==> config.mk <==
export PLATFORM = ihp-sg13g2
export DESIGN_NAME = ram_seq
export DESIGN_NICKNAME = d
export VERILOG_FILES = /design/src/rtl/ram_pkg.sv /design/src/rtl/ram_reftimer.sv /design/src/rtl/ram_seq.sv
export SDC_FILE = /design/constraint.sdc
export NUM_CORES = 1
export LEC_CHECK = 0
export BUFFER_PORTS_ARGS = -buffer_cell sg13g2_buf_4
export CAP_MARGIN = 30
export CORE_AREA = 20 20 139 142
export CTS_CLUSTER_SIZE = 7
export DETAILED_ROUTE_END_ITERATION = 16
export DIE_AREA = 0 0 159 162
export SYNTH_ARGS = -nofsm -noshare
export SYNTH_HDL_FRONTEND = slang
export SYNTH_HIERARCHICAL = 1
export SYNTH_SLANG_ARGS = --single-unit
==> constraint.sdc <==
create_clock -name CLK -period 1.4 [get_ports CLK]
set_input_delay 0.28 -clock CLK [delete_from_list [all_inputs] [get_ports CLK]]
set_output_delay 0.28 -clock CLK [all_outputs]
set_load 0.02 [all_outputs]
==> src/rtl/ram_pkg.sv <==
// Shared types and constants for the 68000-side DRAM sequencer.
// Build option RAM_CBR_EN selects CAS-before-RAS refresh instead of RAS-only.
package ram_pkg;

  typedef enum logic [2:0] {
    IDLE,
    ROW,
    COL,
    HOLD,
    PRE,
    REF_CAS,
    REF_RAS,
    REF_PRE
  } ram_state_t;

  localparam int RW_DEF = 12;

  // 15.6 us refresh interval at a 25 MHz CLK -> 390 cycles per tick
  localparam int CLK_MHZ = 25;
  localparam int REF_NS = 15_600;
  localparam int REF_DIV_25M = CLK_MHZ * REF_NS / 1000;

endpackage

==> src/rtl/ram_reftimer.sv <==
// Refresh tick divider with saturating pending-refresh counter.
// RefOvf is sticky until reset; RefTake retires one pending refresh.
module ram_reftimer #(
  parameter int  REF_DIV = 390,
  parameter int  REF_MAX = 4,
  localparam int PW      = $clog2(REF_MAX + 1)
) (
  input  logic          CLK,
  input  logic          nRST,
  input  logic          RefTake,
  output logic [PW-1:0] RefPend,
  output logic [PW-1:0] RefPendNext,
  output logic          RefOvf
);

  localparam int TW = $clog2(REF_DIV);

  logic [TW-1:0] tcnt_q, tcnt_d;
  logic [PW-1:0] pend_q, pend_d;
  logic          ovf_q, ovf_d;
  logic          tick;

  always_comb begin
    tick   = (tcnt_q == '0);
    tcnt_d = tick ? TW'(REF_DIV - 1) : tcnt_q - 1'b1;
    pend_d = pend_q;
    ovf_d  = ovf_q;
    if (tick && pend_q == PW'(REF_MAX))
      ovf_d = 1'b1;
    // a tick and a take in the same cycle cancel out
    unique case ({tick, RefTake})
      2'b10: if (pend_q != PW'(REF_MAX)) pend_d = pend_q + 1'b1;
      2'b01: pend_d = pend_q - 1'b1;
      default: ;
    endcase
  end

  always_ff @(posedge CLK or negedge nRST) begin
    if (!nRST) begin
      tcnt_q <= TW'(REF_DIV - 1);
      pend_q <= '0;
      ovf_q  <= 1'b0;
    end else begin
      tcnt_q <= tcnt_d;
      pend_q <= pend_d;
      ovf_q  <= ovf_d;
    end
  end

  assign RefPend     = pend_q;
  assign RefPendNext = pend_d;
  assign RefOvf      = ovf_q;

endmodule

==> src/rtl/ram_seq.sv <==
// DRAM sequencer: row/column mux, RAS/CAS/WE strobes, deferred refresh.
// RAM_CBR_EN defined: CAS-before-RAS refresh; undefined: RAS-only refresh.
module ram_seq
  import ram_pkg::*;
#(
  parameter int  RW      = RW_DEF,
  parameter int  RAS_CYC = 2,
  parameter int  PRE_CYC = 2,
  parameter int  REF_DIV = REF_DIV_25M,
  parameter int  REF_MAX = 4,
  parameter int  REF_URG = 2,
  localparam int PW      = $clog2(REF_MAX + 1)
) (
  input  logic          CLK,
  input  logic          nRST,
  input  logic          AccReq,
  input  logic          AccEnd,
  input  logic [2*RW-1:0] A,
  input  logic          nWE,
  input  logic          nLDS,
  input  logic          nUDS,
  output logic          Ready,
  output logic [RW-1:0] RA,
  output logic          nRAS,
  output logic          nCAS,
  output logic          nLWE,
  output logic          nUWE,
  output logic [PW-1:0] RefPend,
  output logic          RefOvf
);

  localparam int CMAX = (RAS_CYC > PRE_CYC) ? RAS_CYC : PRE_CYC;
  localparam int CW   = $clog2(CMAX + 1);
  localparam logic [CW-1:0] RAS_LD = CW'(RAS_CYC - 1);
  localparam logic [CW-1:0] PRE_LD = CW'(PRE_CYC - 1);
`ifdef RAM_CBR_EN
  localparam ram_state_t REF_GO = REF_CAS;
`else
  localparam ram_state_t REF_GO = REF_RAS;
`endif

  ram_state_t    state_q, state_d;
  logic [CW-1:0] cnt_q, cnt_d;
  logic          take, urg;
  logic [PW-1:0] pend_d;
  logic          ready_q, ready_d;
  logic          ras_q, ras_d;
  logic          cas_q, cas_d;
  logic          lwe_q, lwe_d;
  logic          uwe_q, uwe_d;
  logic [RW-1:0] ra_q, ra_d;

  ram_reftimer #(
    .REF_DIV (REF_DIV),
    .REF_MAX (REF_MAX)
  ) u_reftimer (
    .CLK         (CLK),
    .nRST        (nRST),
    .RefTake     (take),
    .RefPend     (RefPend),
    .RefPendNext (pend_d),
    .RefOvf      (RefOvf)
  );

  assign urg = (RefPend >= PW'(REF_URG));

  always_comb begin
    state_d = state_q;
    cnt_d   = cnt_q;
    take    = 1'b0;
    unique case (state_q)
      IDLE: begin
        if (urg || (!AccReq && RefPend != '0)) begin
          state_d = REF_GO;
          cnt_d   = RAS_LD;
          take    = 1'b1;
        end else if (AccReq) begin
          state_d = ROW;
        end
      end
      ROW: state_d = COL;
      COL, HOLD: begin
        if (AccEnd) begin
          state_d = PRE;
          cnt_d   = PRE_LD;
        end else begin
          state_d = HOLD;
        end
      end
      REF_CAS: state_d = REF_RAS;
      REF_RAS: begin
        if (cnt_q == '0) begin
          state_d = REF_PRE;
          cnt_d   = PRE_LD;
        end else begin
          cnt_d = cnt_q - 1'b1;
        end
      end
      PRE, REF_PRE: begin
        if (cnt_q == '0) state_d = IDLE;
        else             cnt_d   = cnt_q - 1'b1;
      end
      default: state_d = IDLE;
    endcase
  end

  assign ready_d = (state_d == IDLE) && !(pend_d >= PW'(REF_URG));

`ifndef RAM_CBR_EN
  logic [RW-1:0] row_q, row_d;

  assign row_d = (state_q == REF_RAS && cnt_q == '0) ? row_q + 1'b1 : row_q;

  always_ff @(posedge CLK or negedge nRST) begin
    if (!nRST) row_q <= '0;
    else       row_q <= row_d;
  end
`endif

  // strobes are registered from the current state, one cycle behind it
  always_comb begin
    ras_d = 1'b1;
    cas_d = 1'b1;
    lwe_d = 1'b1;
    uwe_d = 1'b1;
    ra_d  = '0;
    unique case (state_q)
      ROW: begin
        ras_d = 1'b0;
        ra_d  = A[2*RW-1:RW];
      end
      COL: begin
        ras_d = 1'b0;
        cas_d = 1'b0;
        ra_d  = A[RW-1:0];
        lwe_d = !(!nLDS && !nWE);
        uwe_d = !(!nUDS && !nWE);
      end
      HOLD: begin
        ras_d = ras_q;
        cas_d = cas_q;
        lwe_d = lwe_q;
        uwe_d = uwe_q;
        ra_d  = ra_q;
      end
      REF_CAS: cas_d = 1'b0;
      REF_RAS: begin
        ras_d = 1'b0;
`ifdef RAM_CBR_EN
        cas_d = 1'b0;
`else
        ra_d  = row_q;
`endif
      end
      default: ;
    endcase
  end

  always_ff @(posedge CLK or negedge nRST) begin
    if (!nRST) begin
      state_q <= IDLE;
      cnt_q   <= '0;
      ready_q <= 1'b1;
      ras_q   <= 1'b1;
      cas_q   <= 1'b1;
      lwe_q   <= 1'b1;
      uwe_q   <= 1'b1;
      ra_q    <= '0;
    end else begin
      state_q <= state_d;
      cnt_q   <= cnt_d;
      ready_q <= ready_d;
      ras_q   <= ras_d;
      cas_q   <= cas_d;
      lwe_q   <= lwe_d;
      uwe_q   <= uwe_d;
      ra_q    <= ra_d;
    end
  end

  assign Ready = ready_q;
  assign nRAS  = ras_q;
  assign nCAS  = cas_q;
  assign nLWE  = lwe_q;
  assign nUWE  = uwe_q;
  assign RA    = ra_q;

endmodule

==> results of run 1 <==
worst paths after layout:
check | from | endpoint | slack, ps | depth (start not counted)
max in group asynchronous | nRST | RA[6] | 740 | 3
setup / recovery | u_reftimer/tcnt_q[4] | Ready | 100 | 6
hold reg to reg | u_reftimer/tcnt_q[0] | u_reftimer/tcnt_q[0] | 270 | 1
min in group CLK | nUDS | nUWE | 260 | 4
setup reg to reg | u_reftimer/tcnt_q[4] | Ready | 100 | 6
hold / removal | nRST | u_reftimer/RefOvf | 260 | 1
metal layers:
metal / global-route usage, % / up-vias
Metal5: 0 / -
Metal4: 0 / 0
Metal3: 7.34 / 11
Metal2: 11.0 / 873
Metal1: - / 1067
per-stage QoR:
stage / instances / utilization [%] / hold WS [ps] / instance area, um2 / total power (uW)
2_1_floorplan: 259 / - / 248 / 4270 / 3400
3_3_place_gp: 331 / 37.0 / 260 / 5140 / 3970
3_5_place_dp: 331 / 37.0 / 266 / 5140 / 3990
4_1_cts: 341 / 38.0 / 245 / 5280 / 4530
5_1_grt: 341 / 38.0 / 233 / 5290 / 4790
6_report: 341 / 38.0 / 256 / 5290 / 4500
registers in the layout (all words and copies together) (netlist names):
register and cells:
cnt_q 2, row_q 12, Ready 1, u_reftimer/RefPend 3, nLWE 1, nCAS 1, nUWE 1, RA 12
u_reftimer/tcnt_q 9, u_reftimer/RefOvf 1, state_q 3, nRAS 1
timing repair:
action / 4_1_cts / 5_1_grt
endpoints found under the setup margin: 0 / 9
resized for setup: 0 / 3
hold buffers: 0 / 0
cell type report:
class / instances / area [um2]
flip-flops and latches: 47 / 2300
inverters: 13 / 70.8
clock inverters: 1 / 5.44
clock buffers: 9 / 131
fillers: 890 / 8610
multi-input cells: 186 / 1790
repair buffers: 85 / 989
report_power, final:
part | internal (uW) | total, uW | switching, uW
Sequential | 2280 | 2430 | 150
Clock | 238 | 520 | 281
Combinational | 687 | 1550 | 866
Total | 3200 | 4500 | 1300
Yosys cell counts, drive strengths merged (2+ instances only):
cell type | n | area [um2]
mux2 | 2 | 36.3
inv | 13 | 70.8
nor2 | 36 | 261
nand3b | 3 | 38.1
nor3 | 9 | 81.6
or2 | 6 | 54.4
a22oi | 14 | 152
nor2b | 8 | 76.2
xnor2 | 15 | 218
a21oi | 10 | 90.7
nand2 | 35 | 254
nand3 | 5 | 45.4
nand2b | 8 | 72.6
buf | 13 | 120
nand4 | 2 | 21.8
o21ai | 19 | 172
nor4 | 4 | 65.3
xor2 | 6 | 87.1
dfrbpq | 47 | 2300
kinds of logic after synthesis:
kind of cell	Yosys count	synth area share, %
xor gates and xnor gates	21	7.13
AOI/OAI and AO/OA	44	10.1
buffers and inverters	26	4.46
DFF	47	53.9
and+or+nand+nor	119	23.6
muxes	2	0.849
worst max-delay path, delay by kind of cell, from the launching register on:
kind,cells,cell delay (ps)
AND/OR/NAND/NOR,4,620
multiplexers,1,220
flip-flops,1,210
XOR/XNOR,1,120
==> report_table.html, run 1 <==
<table>
<tr><th>Metric</th><th>Value</th></tr>
<tr><th colspan="2">Worst setup path</th></tr>
<tr><td>CP Capture Type</td><td>register</td></tr>
<tr><td>Stage delay of the slowest cell on the critical path</td><td>220 ps</td></tr>
<tr><td>Maximum fanout along the worst path</td><td>4</td></tr>
<tr><td>Data required time at the worst endpoint</td><td>1500 ps</td></tr>
<tr><td>Crit Path Class</td><td>reg2reg</td></tr>
<tr><td>Cell with the largest stage delay on the worst path</td><td>mux2_1</td></tr>
<tr><td>Worst Setup Start Kind</td><td>register</td></tr>
<tr><td>Crit path cell chain</td><td>or3_2 &gt; nor4_2 &gt; mux2_1 &gt; xnor2_1 &gt; nor3_1 &gt; nand3b_1</td></tr>
<tr><td>Arrival time worst endpoint</td><td>1400 ps</td></tr>
<tr><th colspan="2">Hold path</th></tr>
<tr><td>HP Class</td><td>in2async</td></tr>
<tr><th colspan="2">Power</th></tr>
<tr><td>Power density relative to cell area</td><td>851 nW/um2</td></tr>
<tr><td>Peak VDD IR</td><td>11.8 mV</td></tr>
<tr><td>Leakage component of the power</td><td>0.566 uW</td></tr>
<tr><th colspan="2">Synthesis</th></tr>
<tr><td>Total nets after synthesis</td><td>290</td></tr>
<tr><td>Mean instance size in the synthesized netlist</td><td>16.5 um2</td></tr>
<tr><td>Portion of the post-synthesis area used by sequential elements</td><td>53.9%</td></tr>
<tr><td>Synthesis Warnings</td><td>4</td></tr>
<tr><td>Cell variety after synth</td><td>28</td></tr>
<tr><td>Gate count after technology mapping</td><td>259</td></tr>
<tr><td>Most instantiated flip-flop cell in the synthesis netlist</td><td>dfrbpq_1</td></tr>
<tr><td>Cell area after synthesis</td><td>4270 um2</td></tr>
<tr><td>Yosys reg bits</td><td>47</td></tr>
<tr><th colspan="2">Timing</th></tr>
<tr><td>Sum of negative setup slack</td><td>0 ps</td></tr>
<tr><td>Slew margin rel.</td><td>85.6%</td></tr>
<tr><td>Hold Fails Final Rpt</td><td>0</td></tr>
<tr><td>Portion of the clock cycle consumed by the worst path in the final layout</td><td>92.7%</td></tr>
<tr><td>Achievable frequency</td><td>771 MHz</td></tr>
<tr><td>Worst-margin pin slew</td><td>362 ps</td></tr>
<tr><td>Pins Over Slew Limit</td><td>0</td></tr>
<tr><td>Period minus WS final</td><td>1300 ps</td></tr>
<tr><td>Unrepaired setup endpoints after global routing</td><td>false</td></tr>
<tr><td>Post-layout worst setup margin</td><td>102 ps</td></tr>
<tr><td>Max-fanout violation count</td><td>0</td></tr>
<tr><td>Worst-case clock skew</td><td>4.28 ps</td></tr>
<tr><td>Final number of setup-violating endpoints</td><td>0</td></tr>
<tr><th colspan="2">Detailed routing</th></tr>
<tr><td>Routed length on Metal2</td><td>4290 um</td></tr>
<tr><td>Highest routed metal layer</td><td>Metal4</td></tr>
<tr><td>Metal4 Routed Length</td><td>34 um</td></tr>
<tr><td>Number of search-and-repair iterations in the first detailed-routing pass</td><td>4</td></tr>
<tr><td>Detailed Route WL</td><td>8020 um</td></tr>
<tr><td>Mean number of vias per cell</td><td>5.72</td></tr>
<tr><td>Detailed-routed wire length on Metal3</td><td>3690 um</td></tr>
<tr><td>Residual antenna-violating net count after detailed routing</td><td>0</td></tr>
<tr><td>Count of unresolved DRC violations after routing</td><td>0</td></tr>
<tr><td>Drt initial violations</td><td>105</td></tr>
<tr><td>DR vias</td><td>1951</td></tr>
<tr><td>Detail-routed net length per standard cell</td><td>23.5 um</td></tr>
<tr><th colspan="2">Run status</th></tr>
<tr><td>Run status</td><td>complete, no violations</td></tr>
<tr><th colspan="2">Global routing</th></tr>
<tr><td>Antenna violations before repair</td><td>0</td></tr>
<tr><td>Wire length of the first global-routing pass</td><td>13200 um</td></tr>
<tr><td>Via count of the first global-routing pass</td><td>2055</td></tr>
<tr><td>Overall routing resource usage</td><td>4.48%</td></tr>
<tr><td>Largest net degree at the start of global routing</td><td>9</td></tr>
<tr><td>Total grt overflow</td><td>0</td></tr>
<tr><th colspan="2">Cells and area</th></tr>
<tr><td>Share of cells above drive strength 1</td><td>19.6%</td></tr>
<tr><td>Number of nets in the layout</td><td>373</td></tr>
<tr><td># diodes</td><td>0</td></tr>
<tr><td>Area Overhead vs Synth</td><td>23.7%</td></tr>
<tr><td>Most common library cell in the layout ignoring fill and taps</td><td>buf_4</td></tr>
<tr><td>Most used cells in the layout excluding fill and tap cells</td><td>buf_4 (60), dfrbpq_1 (47), nor2_1 (35), nand2_1 (35), buf_1 (33)</td></tr>
<tr><th colspan="2">Clock network</th></tr>
<tr><td>Sinks on Clock Net</td><td>47</td></tr>
<tr><td>TritonCTS clock tree</td><td>done</td></tr>
<tr><td>CTS buffer count</td><td>9</td></tr>
<tr><td>Master cell of the clock root buffer</td><td>buf_4</td></tr>
<tr><td>Setup bufs post-CTS</td><td>0</td></tr>
<tr><td>CTS HTree Levels</td><td>3</td></tr>
<tr><td>CTS Buffer Depth</td><td>2</td></tr>
<tr><td>Clk slew on worst S/H paths</td><td>50 ps</td></tr>
<tr><td>Source-to-sink clock delay at the later pin of the worst-skew pair</td><td>230 ps</td></tr>
<tr><th colspan="2">Place</th></tr>
<tr><td>Placer's final routability congestion estimate</td><td>0.538</td></tr>
<tr><td>Post-DP HPWL</td><td>6530 um</td></tr>
<tr><td>Count of input and output buffers</td><td>51</td></tr>
<tr><td>Worst setup slack before clock tree synthesis</td><td>-17.6 ps</td></tr>
<tr><th colspan="2">Die</th></tr>
<tr><td>Width of the die</td><td>159 um</td></tr>
<tr><td>Tap Count</td><td>0</td></tr>
<tr><td>Area of the die</td><td>25800 um2</td></tr>
<tr><td>Initial Util</td><td>30.8%</td></tr>
<tr><td>Number of I/O pins</td><td>52</td></tr>
<tr><td>Core box area</td><td>13900 um2</td></tr>
<tr><td>Cell row count</td><td>31</td></tr>
<tr><td>DIE HEIGHT</td><td>162 um</td></tr>
<tr><th colspan="2">Run</th></tr>
<tr><td>Max-capacitance violation count</td><td>0</td></tr>
</table>
Note: power is estimated with default switching activity, not from simulation.
==> run 2, diff against run 1 <==
- SETUP_SLACK_MARGIN: unset -> 0.2
==> report_table.html, run 2 (synthesized netlist as in run 1, its figures left out) <==
<table>
<tr><th>Metric</th><th>Value</th></tr>
<tr><th colspan="2">Power</th></tr>
<tr><td>Total power of the final layout</td><td>4630 uW</td></tr>
<tr><td>Relative contribution of combinational cells to total power</td><td>36.1%</td></tr>
<tr><td>Peak VDD IR</td><td>14.0 mV</td></tr>
<tr><td>Leakage component of the power</td><td>0.557 uW</td></tr>
<tr><td>Total internal power</td><td>3300 uW</td></tr>
<tr><td>Relative contribution of the clock network to total power</td><td>11.3%</td></tr>
<tr><td>Net switching fraction of the power</td><td>28.7%</td></tr>
<tr><td>Flop pwr share</td><td>52.6%</td></tr>
<tr><td>Net Sw Power</td><td>1330 uW</td></tr>
<tr><td>Power density relative to cell area</td><td>851 nW/um2</td></tr>
<tr><th colspan="2">Global routing</th></tr>
<tr><td>Total grt overflow</td><td>0</td></tr>
<tr><td>Antenna violations before repair</td><td>0</td></tr>
<tr><td>Wire length of the first global-routing pass</td><td>13200 um</td></tr>
<tr><td>Metal2 layer usage reported by global route</td><td>10.8%</td></tr>
<tr><td>Global-route Metal3 utilization</td><td>7.49%</td></tr>
<tr><td>Overall routing resource usage</td><td>4.48%</td></tr>
<tr><td>Largest net degree at the start of global routing</td><td>9</td></tr>
<tr><td>Via count of the first global-routing pass</td><td>2171</td></tr>
<tr><td>Metal4 capacity usage during global routing</td><td>0%</td></tr>
<tr><td>Global routing's busiest layer</td><td>Metal2</td></tr>
<tr><th colspan="2">Detailed routing</th></tr>
<tr><td>Drt initial violations</td><td>99</td></tr>
<tr><td>Metal4 Routed Length</td><td>69 um</td></tr>
<tr><td>Number of search-and-repair iterations in the first detailed-routing pass</td><td>4</td></tr>
<tr><td>Mean number of vias per cell</td><td>5.56</td></tr>
<tr><td>Residual antenna-violating net count after detailed routing</td><td>0</td></tr>
<tr><td>Count of unresolved DRC violations after routing</td><td>0</td></tr>
<tr><td>Detailed Route WL</td><td>8060 um</td></tr>
<tr><td>Detail-routed net length per standard cell</td><td>22.6 um</td></tr>
<tr><td>Detailed-routed wire length on Metal3</td><td>3730 um</td></tr>
<tr><td>DR vias</td><td>1981</td></tr>
<tr><td>Routed length on Metal2</td><td>4260 um</td></tr>
<tr><th colspan="2">Cells and area</th></tr>
<tr><td>Share of cells above drive strength 1</td><td>23.0%</td></tr>
<tr><td>Area Overhead vs Synth</td><td>27.3%</td></tr>
<tr><td>Util after Layout</td><td>39.2%</td></tr>
<tr><td># diodes</td><td>0</td></tr>
<tr><td>Most common library cell in the layout ignoring fill and taps</td><td>buf_4</td></tr>
<tr><td>Number of nets in the layout</td><td>388</td></tr>
<tr><td>Most used cells in the layout excluding fill and tap cells</td><td>buf_4 (60), dfrbpq_1 (41), buf_1 (40)</td></tr>
<tr><th colspan="2">Timing</th></tr>
<tr><td>Period minus WS final</td><td>1270 ps</td></tr>
<tr><td>Unrepaired setup endpoints after global routing</td><td>true</td></tr>
<tr><td>Pins Over Slew Limit</td><td>0</td></tr>
<tr><td>Slew margin rel.</td><td>90.5%</td></tr>
<tr><td>Post-layout worst setup margin</td><td>128 ps</td></tr>
<tr><td>Worst-margin pin slew</td><td>239 ps</td></tr>
<tr><td>Worst-case clock skew</td><td>5.18 ps</td></tr>
<tr><td>Hold Fails Final Rpt</td><td>0</td></tr>
<tr><td>Achievable frequency</td><td>786 MHz</td></tr>
<tr><td>Final number of setup-violating endpoints</td><td>0</td></tr>
<tr><td>Portion of the clock cycle consumed by the worst path in the final layout</td><td>90.8%</td></tr>
<tr><td>Sum of negative setup slack</td><td>0 ps</td></tr>
<tr><td>Max-fanout violation count</td><td>0</td></tr>
<tr><th colspan="2">Die</th></tr>
<tr><td>Area of the die</td><td>25800 um2</td></tr>
<tr><td>Initial Util</td><td>30.8%</td></tr>
<tr><td>Width of the die</td><td>159 um</td></tr>
<tr><td>Cell row count</td><td>31</td></tr>
<tr><td>Core box area</td><td>13900 um2</td></tr>
<tr><td>DIE HEIGHT</td><td>162 um</td></tr>
<tr><td>Tap Count</td><td>0</td></tr>
<tr><td>Number of I/O pins</td><td>52</td></tr>
<tr><th colspan="2">Clock network</th></tr>
<tr><td>Sinks on Clock Net</td><td>47</td></tr>
<tr><td>Clk slew on worst S/H paths</td><td>50 ps</td></tr>
<tr><td>Master cell of the clock root buffer</td><td>buf_4</td></tr>
<tr><td>Source-to-sink clock delay at the later pin of the worst-skew pair</td><td>230 ps</td></tr>
<tr><td>CTS Buffer Depth</td><td>2</td></tr>
<tr><td>TritonCTS clock tree</td><td>done</td></tr>
<tr><td>Number of buffers inserted by hold repair at cts</td><td>0</td></tr>
<tr><td>CTS buffer count</td><td>9</td></tr>
<tr><td>CTS HTree Levels</td><td>3</td></tr>
<tr><th colspan="2">Place</th></tr>
<tr><td>Worst setup slack before clock tree synthesis</td><td>19.8 ps</td></tr>
<tr><td>Count of input and output buffers</td><td>51</td></tr>
<tr><td>Placer's final routability congestion estimate</td><td>0.543</td></tr>
<tr><td>Post-DP HPWL</td><td>6440 um</td></tr>
<tr><th colspan="2">Worst setup path</th></tr>
<tr><td>Data required time at the worst endpoint</td><td>1490 ps</td></tr>
<tr><td>Arrival time worst endpoint</td><td>1360 ps</td></tr>
<tr><td>Crit Path Class</td><td>reg2reg</td></tr>
<tr><td>Worst Setup Start Kind</td><td>register</td></tr>
<tr><td>Maximum fanout along the worst path</td><td>2</td></tr>
<tr><td>CP Capture Type</td><td>register</td></tr>
<tr><th colspan="2">Hold path</th></tr>
<tr><td>HP Class</td><td>in2reg</td></tr>
<tr><th colspan="2">Run status</th></tr>
<tr><td>Run status</td><td>complete, no violations</td></tr>
<tr><th colspan="2">Run</th></tr>
<tr><td>Max-capacitance violation count</td><td>0</td></tr>
</table>
-- run 2: cell count changes in the layout (fill, tap and decap cells not counted) --
| cell | change |
|---|---|
| buf_1 | +7 |
| buf_2 | +7 |
| dfrbpq_1 | -6 |
| dfrbpq_2 | +6 |
| buf_8 | +1 |
| nor3_1 | -1 |
| nor3_2 | +1 |
-- run 2: worst paths after layout --
path | from | endpoint | slack, ps | cells past startpoint
max | u_reftimer/RefPend[1] | Ready | 130 | 10
min | nUDS | nUWE | 250 | 4
max reg2reg | u_reftimer/RefPend[1] | Ready | 130 | 10
min reg2reg | u_reftimer/tcnt_q[0] | u_reftimer/tcnt_q[0] | 270 | 1
max in group asynchronous | nRST | u_reftimer/RefPend[2] | 840 | 2
min in group asynchronous | nRST | u_reftimer/RefOvf | 370 | 2
-- run 2: power by group through the flow --
| stage | logic [uW] | registers, uW | clock network (uW) |
|---|---|---|---|
| floorplan | 881 | 2510 | 0 |
| global placement | 1530 | 2450 | 0 |
| detailed placement | 1550 | 2460 | 0 |
| CTS | 1630 | 2440 | 542 |
| global route | 1860 | 2460 | 594 |
| finish | 1670 | 2440 | 522 |
-- run 2: layer usage --
| layer | up-vias | part of all wire, % |
|---|---|---|
| Metal5 | - | 0.074 |
| Metal2 | 866 | 53 |
| Metal3 | 19 | 46 |
| Metal1 | 1094 | - |
| Metal4 | 2 | 0.86 |
-- run 2: what timing repair did --
| action | CTS | global route |
|---|---|---|
| setup buffers | 12 | 5 |
| gates resized for setup | 9 | 7 |
| setup endpoints to repair | 7 | 16 |
| pin swaps | 5 | 3 |
-- run 2: layout make-up --
| class | instances | area (um2) |
|---|---|---|
| Fill cell | 884 | 8450 |
| Sequential cell | 47 | 2310 |
| Multi-Input combinational cell | 186 | 1790 |
| Timing Repair Buffer | 100 | 1130 |
| Clock buffer | 9 | 131 |
| Inverter | 13 | 70.8 |
| Clock inverter | 1 | 5.44 |
-- run 2: stage by stage --
stage | instances | instance area (um2) | hold WS, ps
2_1_floorplan | 259 | 4270 | 248
3_3_place_gp | 329 | 5140 | 258
3_5_place_dp | 329 | 5140 | 269
4_1_cts | 351 | 5390 | 233
5_1_grt | 356 | 5440 | 229
6_report | 356 | 5440 | 248
-- run 2: critical path, stage by stage, from the launching register on --
cell      delay (ps)
dfrbpq_1         180
or2_1            120
o21ai_1          160
buf_1            100
buf_1             70
buf_1             80
buf_1             70
buf_1             60
a22oi_1           80
nor3_2           110
nand3b_1         110
